$ cat src/rtl/data_mem_arbiter.sv
// Two-port arbiter (cpu, dbg) for the single data_memory port with cpu priority,
// a dbg starvation override and one-cycle read-response routing. Define DBG_LOCK_EN to enable the dbg bus lock.
module data_mem_arbiter #(
  parameter int ADDR_W       = 32,
  parameter int DATA_W       = 32,
  parameter int STARVE_LIMIT = 4
) (
  input  logic              clock,
  input  logic              reset,
  input  logic              cpu_req,
  input  logic [ADDR_W-1:0] cpu_addr,
  input  logic [DATA_W-1:0] cpu_wdata,
  input  logic              cpu_we,
  input  logic [1:0]        cpu_size,
  input  logic              dbg_req,
  input  logic [ADDR_W-1:0] dbg_addr,
  input  logic [DATA_W-1:0] dbg_wdata,
  input  logic              dbg_we,
  input  logic [1:0]        dbg_size,
  input  logic              dbg_lock,
  output logic              cpu_gnt,
  output logic              dbg_gnt,
  output logic              cpu_stall,
  output logic              cpu_rvalid,
  output logic              dbg_rvalid,
  output logic [DATA_W-1:0] cpu_rdata,
  output logic [DATA_W-1:0] dbg_rdata,
  output logic [ADDR_W-1:0] mem_addr,
  output logic [DATA_W-1:0] mem_wdata,
  output logic [1:0]        mem_size,
  output logic              mem_re,
  output logic              mem_we,
  input  logic [DATA_W-1:0] mem_rdata
);

`ifdef DBG_LOCK_EN
  typedef enum logic [1:0] {OPEN = 2'd0, STARVED = 2'd1, LOCKED = 2'd2} arbState_t;
`else
  typedef enum logic [1:0] {OPEN = 2'd0, STARVED = 2'd1} arbState_t;
`endif

  localparam logic [3:0] StarveLimit = 4'(STARVE_LIMIT);

  arbState_t  state, nextState;
  logic [3:0] starveCount, nextStarveCount;
  logic [1:0] respOwner;
  logic       cpuGnt, dbgGnt;
  logic       lockReq;

`ifdef DBG_LOCK_EN
  assign lockReq = dbg_lock;
`else
  logic unusedLock;
  assign unusedLock = dbg_lock;
  assign lockReq    = 1'b0;
`endif

  // Grant selection: cpu first in OPEN, dbg first in STARVED, dbg only in LOCKED.
  always_comb begin
    cpuGnt = 1'b0;
    dbgGnt = 1'b0;
    case (state)
      STARVED: begin
        dbgGnt = dbg_req;
        cpuGnt = cpu_req & ~dbg_req;
      end
`ifdef DBG_LOCK_EN
      LOCKED: begin
        dbgGnt = dbg_req;
      end
`endif
      default: begin
        cpuGnt = cpu_req;
        dbgGnt = dbg_req & ~cpu_req;
      end
    endcase
  end

  always_comb begin
    mem_addr  = '0;
    mem_wdata = '0;
    mem_size  = 2'b00;
    mem_re    = 1'b0;
    mem_we    = 1'b0;
    if (cpuGnt) begin
      mem_addr  = cpu_addr;
      mem_wdata = cpu_wdata;
      mem_size  = cpu_size;
      mem_re    = ~cpu_we;
      mem_we    = cpu_we;
    end else if (dbgGnt) begin
      mem_addr  = dbg_addr;
      mem_wdata = dbg_wdata;
      mem_size  = dbg_size;
      mem_re    = ~dbg_we;
      mem_we    = dbg_we;
    end
  end

  // Counter tracks consecutive denied dbg cycles and saturates at the limit.
  always_comb begin
    nextStarveCount = starveCount;
    if (dbgGnt || !dbg_req) begin
      nextStarveCount = 4'd0;
    end else if (starveCount < StarveLimit) begin
      nextStarveCount = starveCount + 4'd1;
    end
  end

  always_comb begin
    nextState = state;
    case (state)
      STARVED: begin
        if (dbgGnt && lockReq) begin
          nextState = arbState_t'(2'd2);
        end else if (dbgGnt || !dbg_req) begin
          nextState = OPEN;
        end
      end
`ifdef DBG_LOCK_EN
      LOCKED: begin
        if (!dbg_lock) begin
          nextState = OPEN;
        end
      end
`endif
      default: begin
        if (dbgGnt && lockReq) begin
          nextState = arbState_t'(2'd2);
        end else if (nextStarveCount == StarveLimit) begin
          nextState = STARVED;
        end else begin
          nextState = OPEN;
        end
      end
    endcase
  end

  always_ff @(posedge clock or negedge reset) begin
    if (!reset) begin
      state       <= OPEN;
      starveCount <= 4'd0;
      respOwner   <= 2'b00;
    end else begin
      state       <= nextState;
      starveCount <= nextStarveCount;
      respOwner   <= {dbgGnt & ~dbg_we, cpuGnt & ~cpu_we};
    end
  end

  assign cpu_gnt    = cpuGnt;
  assign dbg_gnt    = dbgGnt;
  assign cpu_stall  = cpu_req & ~cpuGnt;
  assign cpu_rvalid = respOwner[0];
  assign dbg_rvalid = respOwner[1];
  assign cpu_rdata  = respOwner[0] ? mem_rdata : '0;
  assign dbg_rdata  = respOwner[1] ? mem_rdata : '0;

endmodule
$ cat config.mk
export PLATFORM = asap7
export DESIGN_NAME = data_mem_arbiter
export DESIGN_NICKNAME = d
export VERILOG_FILES = /design/src/rtl/data_mem_arbiter.sv
export SDC_FILE = /design/constraint.sdc
export NUM_CORES = 1
export LEC_CHECK = 0
export ABC_CLOCK_PERIOD_IN_PS = 169
export BUFFER_PORTS_ARGS = -buffer_cell BUFx2_ASAP7_75t_R
export CORE_MARGIN = 1
export CORE_UTILIZATION = 27
export CORNER = BC
export CTS_CLUSTER_SIZE = 25
export DETAILED_ROUTE_END_ITERATION = 10
export PLACE_DENSITY = 0.79
export SLEW_MARGIN = 20
export SYNTH_ARGS = -nofsm -noshare
export SYNTH_HDL_FRONTEND = slang
export SYNTH_SLANG_ARGS = --single-unit
$ cat constraint.sdc
# times in ps, capacitances in fF
create_clock -name clock -period 169 [get_ports clock]
set_clock_uncertainty 10 [all_clocks]
set_input_delay 42.25 -clock clock [delete_from_list [all_inputs] [get_ports clock]]
set_output_delay 42.25 -clock clock [all_outputs]
set_load 10 [all_outputs]
# == Word level (Yosys, flattened, before mapping) ==
# Cells that the tools add are included.
# totals
ff_bits,8
latch_bits,0
ram_bits,0
romBits,0
input_bits,171
out_inout_bits,137
wordCells,39
n_memories,0
# op_classes
n_addsub,1
n_mul,0
n_div,0
magnitude_cmp,1
n_eq_ne,3
n_shift,0
mux,19
n_bitwise,10
reduce_logical,2
# op_table
operator,count
32-bit two-way mux,6
2-bit two-way mux,4
4-bit two-way mux,2
1-bit two-way mux,7
1-bit bitwise AND,5
1-bit inverter,5
4-bit by 1-bit adder with 4-bit output (second input constant),1
4-bit by 3-bit equality test with 1-bit output (second input constant),1
4-bit by 3-bit < comparator with 1-bit output (second input constant),1
2-bit by 1-bit equality test with 1-bit output (second input constant),1
2-bit != test (second input constant),1
1-bit logical NOT,1
1-bit logical OR,1

# == Longest topological paths before layout ==
# Gate-level depths: netlist of the first run.
# depth
word_depth,8
depth_mapped,4
ltp_nobuf,3

# == Least setup slack after synthesis of the first run ==
# No wires, ideal clock.
# synth_path
path_type,flip-flop to output port
from,reg state[0]
to,out mem_addr[23]
arrival_time_ps,141.9
t_required_ps,116.8
setup_slack_ps,-25.2
path_stages_with_launch,5
path_buffers,2
cell_sequence,DFFASRHQNx1 -> BUFx6f -> OA21x2 -> BUFx6f -> AO22x2
# synth_between
word_cells_on_any_way,5
classes_between,eq/ne (1); mux (4)
# synth_lines
element,line_no,source
from (decl),44,"arbState_t state, nextState;"
from (signal assigned),145,state <= nextState;
2-bit by 1-bit equality test with 1-bit output,62,case (state)
1-bit two-way mux,62,
named net cpu_gnt,21,"output logic cpu_gnt,"
32-bit two-way mux,85,if (cpuGnt) begin
to (decl),28,"output logic [ADDR_W-1:0] mem_addr,"
# The timed path passes the listed nets, and every way through them passes these cells.

# == Final worst setup path of the first run ==
# layout_path
from,reg state[0]
to,out mem_addr[10]
# layout_between
elab_chain_cells,4
word_cells_on_any_way,5
classes_between,eq/ne (1); mux (4)
# layout_lines
element,line_no,source
2-bit by 1-bit equality test with 1-bit output *,62,
1-bit two-way mux,62,
32-bit two-way mux,91,end else if (dbgGnt) begin
32-bit two-way mux *,85,
# Every way passes the cells marked *; elsewhere a longest branch is shown, timed or not.

==> impl_metrics.yaml, run 1 <==
worst_setup_path:
  worst-setup-path-type: "reg -> out"
  path_max_fanout: 32
  start_kind: "register"
  worstPathArrival_ps: 177
  critPathCaptureType: "primary output"
  cp.required_ps: 117
global_routing:
  grt_pass1_wl_um: 2310
  grtUsagem3_pct: 30.97
  overflow: 0
  grt_max_degree: 33
  top_usage_layer: "M3"
  grt_util_m2_pct: 23.98
  grt_pass1_vias: 3949
  track_usage_pct: 15.21
  use_m4_pct: 10.32
power:
  power.density_nw_per_um2: 12240
  p_leak_nw: 59.33
  ir_worst_vdd_v: 0.002714
final_layout:
  fin_cells: 579
  final_common_cell: "BUFx2"
  final_cell_mix: "BUFx2, BUFx6f, AO22x2"
  fillerInstances: 249
  area_growth_pct: 204.9
  seqCellArea_sq_um: 2.654
  multi_input_area_sq_um: 21.16
  final_nets: 685
  drive_gt1_share_pct: 94.74
  n_antenna_cell: 0
sta:
  grt_setup_unrepaired: "yes"
  finalSetupViolations: 137
  max_slew_margin_pct: 86.16
  worst_pin_slew_ps: 44.27
  fin_ws_ps: -60.53
  period_share_pct: 135.8
  slew_viol_final: 0
  fin_crit_ps: 229.5
  hold_viol: 0
  fmax_mhz: 4357
worst_hold_path:
  min_path_type: "in -> async"
synthesis:
  syn_area_per_cell_sq_um: 0.1207
  synth_seq_cells: 7
  synthCells: 189
  yosysUniqueCellTypes: 20
  ys_warn_count: 1
  yosysSeqAreaShare_pct: 11.63
  syn-cell-area_sq_um: 22.82
route:
  firstDrtPassIters: 3
  drtIter0Drc: 79
  drc_errors: 0
  vias: 3820
  wl_per_cell_um: 3.059
  vias_per_cell: 6.598
  ant_nets: 0
  totalWireLength_um: 1771
clock_tree:
  cts_buffer_depth: 2
  worstSkewPairLatency_ps: 29
  clock_sinks: 7
  cts_buffers: 3
  clk_transition_reported_paths_ps: 13
  cts_root_buf: "BUFx2"
  ctsHtreeMaxLevel: 1
  cts_tree: "built"
place:
  place_hpwl_um: 1027
  gp_congestion: 0.6422
  io_buffers: 306
  place_inst: 559
  pre_cts_ws_ps: -40.78
die:
  die_w_um: 11.19
  core_sq_um: 81.31
  die_y_um: 11.19
  die_area_sq_um: 125.3
  rows: 33
  pin_count: 308
  initial_core_util_pct: 28.06
outcome:
  violations: "setup timing"
  status: "complete, but fails checks"
job:
  cap_violations: 0
-- synth_stat cells --
master       instances  share of area (%)
INVx2                1               0.26
DFFASRHQNx1          7                 12
BUFx2               12                3.8
OA21x2               2               0.89
BUFx3                1               0.38
NAND2x1              1               0.38
XOR2x2               1               0.70
AO21x1               1               0.38
AO22x2              68                 43
INVx1                7                1.3
AOI21x1              1               0.51
BUFx6f               9                5.8
AND2x2              67                 26
AND5x1               1               0.51
OR3x1                1               0.38
AND3x1               2               0.77
AND4x2               4                2.0
OAI21x1              1               0.51
NOR2x1               1               0.38
TIEHIx1              1               0.19
-- kinds of logic (layout without fill, tap and decap cells) --
logic type             count (synthesis)  in the layout  synth area share, %
other                                  1              7               0.1917
AO/OA/AOI/OAI                         73             73                45.75
AND/OR/NAND/NOR                       77             77                30.16
flip-flops                             7              7                11.63
buffers and inverters                 30            348                11.57
XOR/XNOR                               1              1               0.7029
-- routing by layer --
layer	wire length, um	vias up
M7	0	-
M6	0	0
M5	181	0
M4	290	177
M3	818	460
M2	481	1852
M1	-	1331
-- metrics by stage --
stage	TNS [ps]	total power (W)	area [sq um]	utilization (%)	hold WS [ps]
finish	-5967	0.0008513	69.58	85.57	9.950
global route	-6393	0.0008661	69.58	85.57	10.24
CTS	-5088	0.0008049	66.27	81.50	11.47
detailed placement	-2669	0.0005785	46.73	57.47	37.49
global placement	-2669	0.0005756	46.73	57.47	37.59
floorplan	-1356	0.0004035	23.11	-	15.35
-- final timing paths --
path                                          startpoint                  endpoint  slack [ps]  cells after the start
worst max-delay path                  state[0]$_DFF_PN0_              mem_addr[10]         -61                      4
worst min-delay path                               reset  starveCount[1]$_DFF_PN0_          10                      2
worst max register to register  starveCount[3]$_DFF_PN0_  starveCount[0]$_DFF_PN0_          14                      3
worst min register to register  starveCount[3]$_DFF_PN0_  starveCount[3]$_DFF_PN0_          51                      2
max in group asynchronous                          reset  starveCount[2]$_DFF_PN0_         127                      2
min in group clock                                dbg_we    respOwner[1]$_DFF_PN0_          25                      3
-- registers in the layout, summed over array words and instances (netlist names) --
name / cells
state: 1
starveCount: 4
respOwner: 2
-- area by class of cell --
class,instances,area share (%)
repair buffers,336,61.57
tie cells,7,0.4401
well taps,66,2.766
clock buffers,4,0.4191
multi-input cells,151,30.41
inverters,8,0.5868
flip-flops and latches,7,3.814
-- report_power, final --
group | switching (W) | internal (W)
clock | 0.0000268 | 0.0000312
combinational | 0.000389 | 0.000362
sequential | 0.00000222 | 0.0000395
-- critical path, cell delays in order (launching register included) --
cell	delay (ps)
DFFASRHQNx1	49
AOI21x1	19
BUFx6f	25
AO22x2	28
BUFx4f	18
-- what timing repair did --
action / CTS / global route
gates resized for setup: 498 / 67
setup buffers: 5 / 10
pin swaps: 26 / 9
gates cloned: 9 / 0
endpoints found under the hold margin: 3 / 0
endpoints found under the setup margin: 137 / 137
hold buffers: 1 / 0
(Power assumes the default switching activity.)
==> inputs of run 2 (changes only) <==
- BUFFER_PORTS_ARGS: -buffer_cell BUFx2_ASAP7_75t_R -> -buffer_cell BUFx4_ASAP7_75t_R
- CORE_UTILIZATION: 27 -> 25
- PLACE_DENSITY: 0.79 -> 0.74
==> run 2 against run 1 <==
Net effect:
- the flow still finishes with violations (setup timing)
- cell count grew 3.8%
- sequential power is essentially flat
- clock power shrank 5.2%
- sequential cell count is the same
- first-iteration DRC count shrank 34%
- final area grew 12%
- count of clock-buffer cells in the layout is the same
- setup slack gained 0.84 ps
- maximum frequency grew 0.37%
- power grew 8.4%
- global-route usage shrank 0.092 points
- critical endpoint is now mem_wdata[31]
- largest cell class unchanged
==> impl_metrics.yaml, run 2 (synthesis gave the netlist of run 1 again) <==
worst_hold_path:
  min_path_type: "in -> async"
global_routing:
  track_usage_pct: 15.12
  grt_pass1_wl_um: 2470
  overflow: 0
  grt_pass1_vias: 3958
  grt_max_degree: 17
die:
  die_w_um: 11.55
  pin_count: 308
  die_y_um: 11.55
  core_sq_um: 89.81
  die_area_sq_um: 133.5
  rows: 35
  initial_core_util_pct: 25.41
outcome:
  violations: "setup timing"
  status: "complete, but fails checks"
route:
  drc_errors: 0
  drtIter0Drc: 52
  vias: 3823
  ant_nets: 0
  totalWireLength_um: 1789
  wl_per_cell_um: 2.977
  vias_per_cell: 6.361
  firstDrtPassIters: 3
clock_tree:
  cts_buffers: 3
  clock_sinks: 7
  ctsHtreeMaxLevel: 1
  clk_transition_reported_paths_ps: 11
  cts_root_buf: "BUFx2"
  cts_hold_buf: 0
  cts_tree: "built"
  cts_buffer_depth: 2
  worstSkewPairLatency_ps: 27
worst_setup_path:
  cp.required_ps: 117
  worstPathArrival_ps: 176
  reg2reg_depth: 7
  rr_endpoint: "state[0]$_DFF_PN0_"
  worst-setup-path-type: "reg -> out"
  rrSetupSlack_ps: -5
  path_max_fanout: 14
  start_kind: "register"
  critPathCaptureType: "primary output"
  reg2reg_from: "state[0]$_DFF_PN0_"
sta:
  finalSetupViolations: 139
  max_slew_margin_pct: 86.55
  fmax_mhz: 4373
  grt_setup_unrepaired: "yes"
  worst_pin_slew_ps: 43.03
  hold_viol: 0
  fin_ws_ps: -59.69
  slew_viol_final: 0
  period_share_pct: 135.3
  fin_crit_ps: 228.7
final_layout:
  fin_cells: 601
  area_growth_pct: 241.0
  final_nets: 703
  drive_gt1_share_pct: 94.92
  top_register: "starveCount"
  largest_reg_flops: 4
  final_cell_mix: "BUFx4, BUFx6f, AO22x2"
  final_common_cell: "BUFx4"
  largestRegisters: "starveCount (4), respOwner (2), state (1)"
  n_antenna_cell: 0
  utilization_pct: 86.64
power:
  p_leak_nw: 68.69
  ir_worst_vdd_v: 0.003741
  power.density_nw_per_um2: 11850
place:
  io_buffers: 306
  pre_cts_ws_ps: -43.10
  gp_congestion: 0.6518
  place_inst: 563
  place_hpwl_um: 1122
job:
  cap_violations: 0
## run 2: per-layer routing
metal	track usage (%)	routed length, um
M2	23.59	466
M4	10.55	298
M3	32.02	836
M6	0	0
M5	8.067	188
M7	0	0
## run 2: stage by stage
step	TNS [ps]	total power [W]	hold WS (ps)	area [sq um]
detailed placement	-2879	0.0006779	36.40	55.83
global placement	-2847	0.0006763	35.88	55.83
finish	-5884	0.0009225	2.521	77.81
global route	-6555	0.0009399	1.015	77.81
CTS	-5494	0.0009072	1.855	76.65
floorplan	-1356	0.0004035	15.35	23.11
## run 2: how the worst max path moves through the flow
stage                     to  slack, ps  cells past startpoint               start
3_3_place_gp    mem_addr[26]        -43                      6             dbg_req
3_5_place_dp    mem_addr[26]        -43                      6             dbg_req
4_1_cts         mem_addr[24]        -56                      5  state[0]$_DFF_PN0_
2_1_floorplan   mem_addr[23]        -25                      4  state[0]$_DFF_PN0_
5_1_grt        mem_wdata[31]        -65                      6  state[0]$_DFF_PN0_
6_report       mem_wdata[31]        -60                      6  state[0]$_DFF_PN0_
## run 2: final cells by class
cell class,instances,area [sq um]
inverters,8,0.4082
clock buffers,4,0.2916
tie cells,7,0.3062
multi-input cells,153,21.42
fillers,302,12.00
well taps,70,2.041
flip-flops and latches,7,2.654
repair buffers,352,50.69
## run 2: what timing repair did
action                                 in CTS  in global routing
cloned                                     20                  1
setup buffers                              14                 10
setup endpoints to repair                 137                138
resized for setup                         445                 39
endpoints found under the hold margin       0                  0
pin swaps                                  32                 13
## run 2: critical path: stages, from the launching register on
cell and delay, ps:
DFFASRHQNx1 44, BUFx6f 17, AOI21x1 9, BUFx6f 17
BUFx6f 17, AO22x2 21, BUFx4f 18
## run 2: power breakdown
part	total, W	internal, W	switching (W)	leakage (nW)
logic	0.000826	0.000434	0.000392	67.8
registers	0.0000417	0.0000396	0.00000209	0.723
clock network	0.0000550	0.0000312	0.0000239	0.174
total	0.000922	0.000504	0.000418	68.7
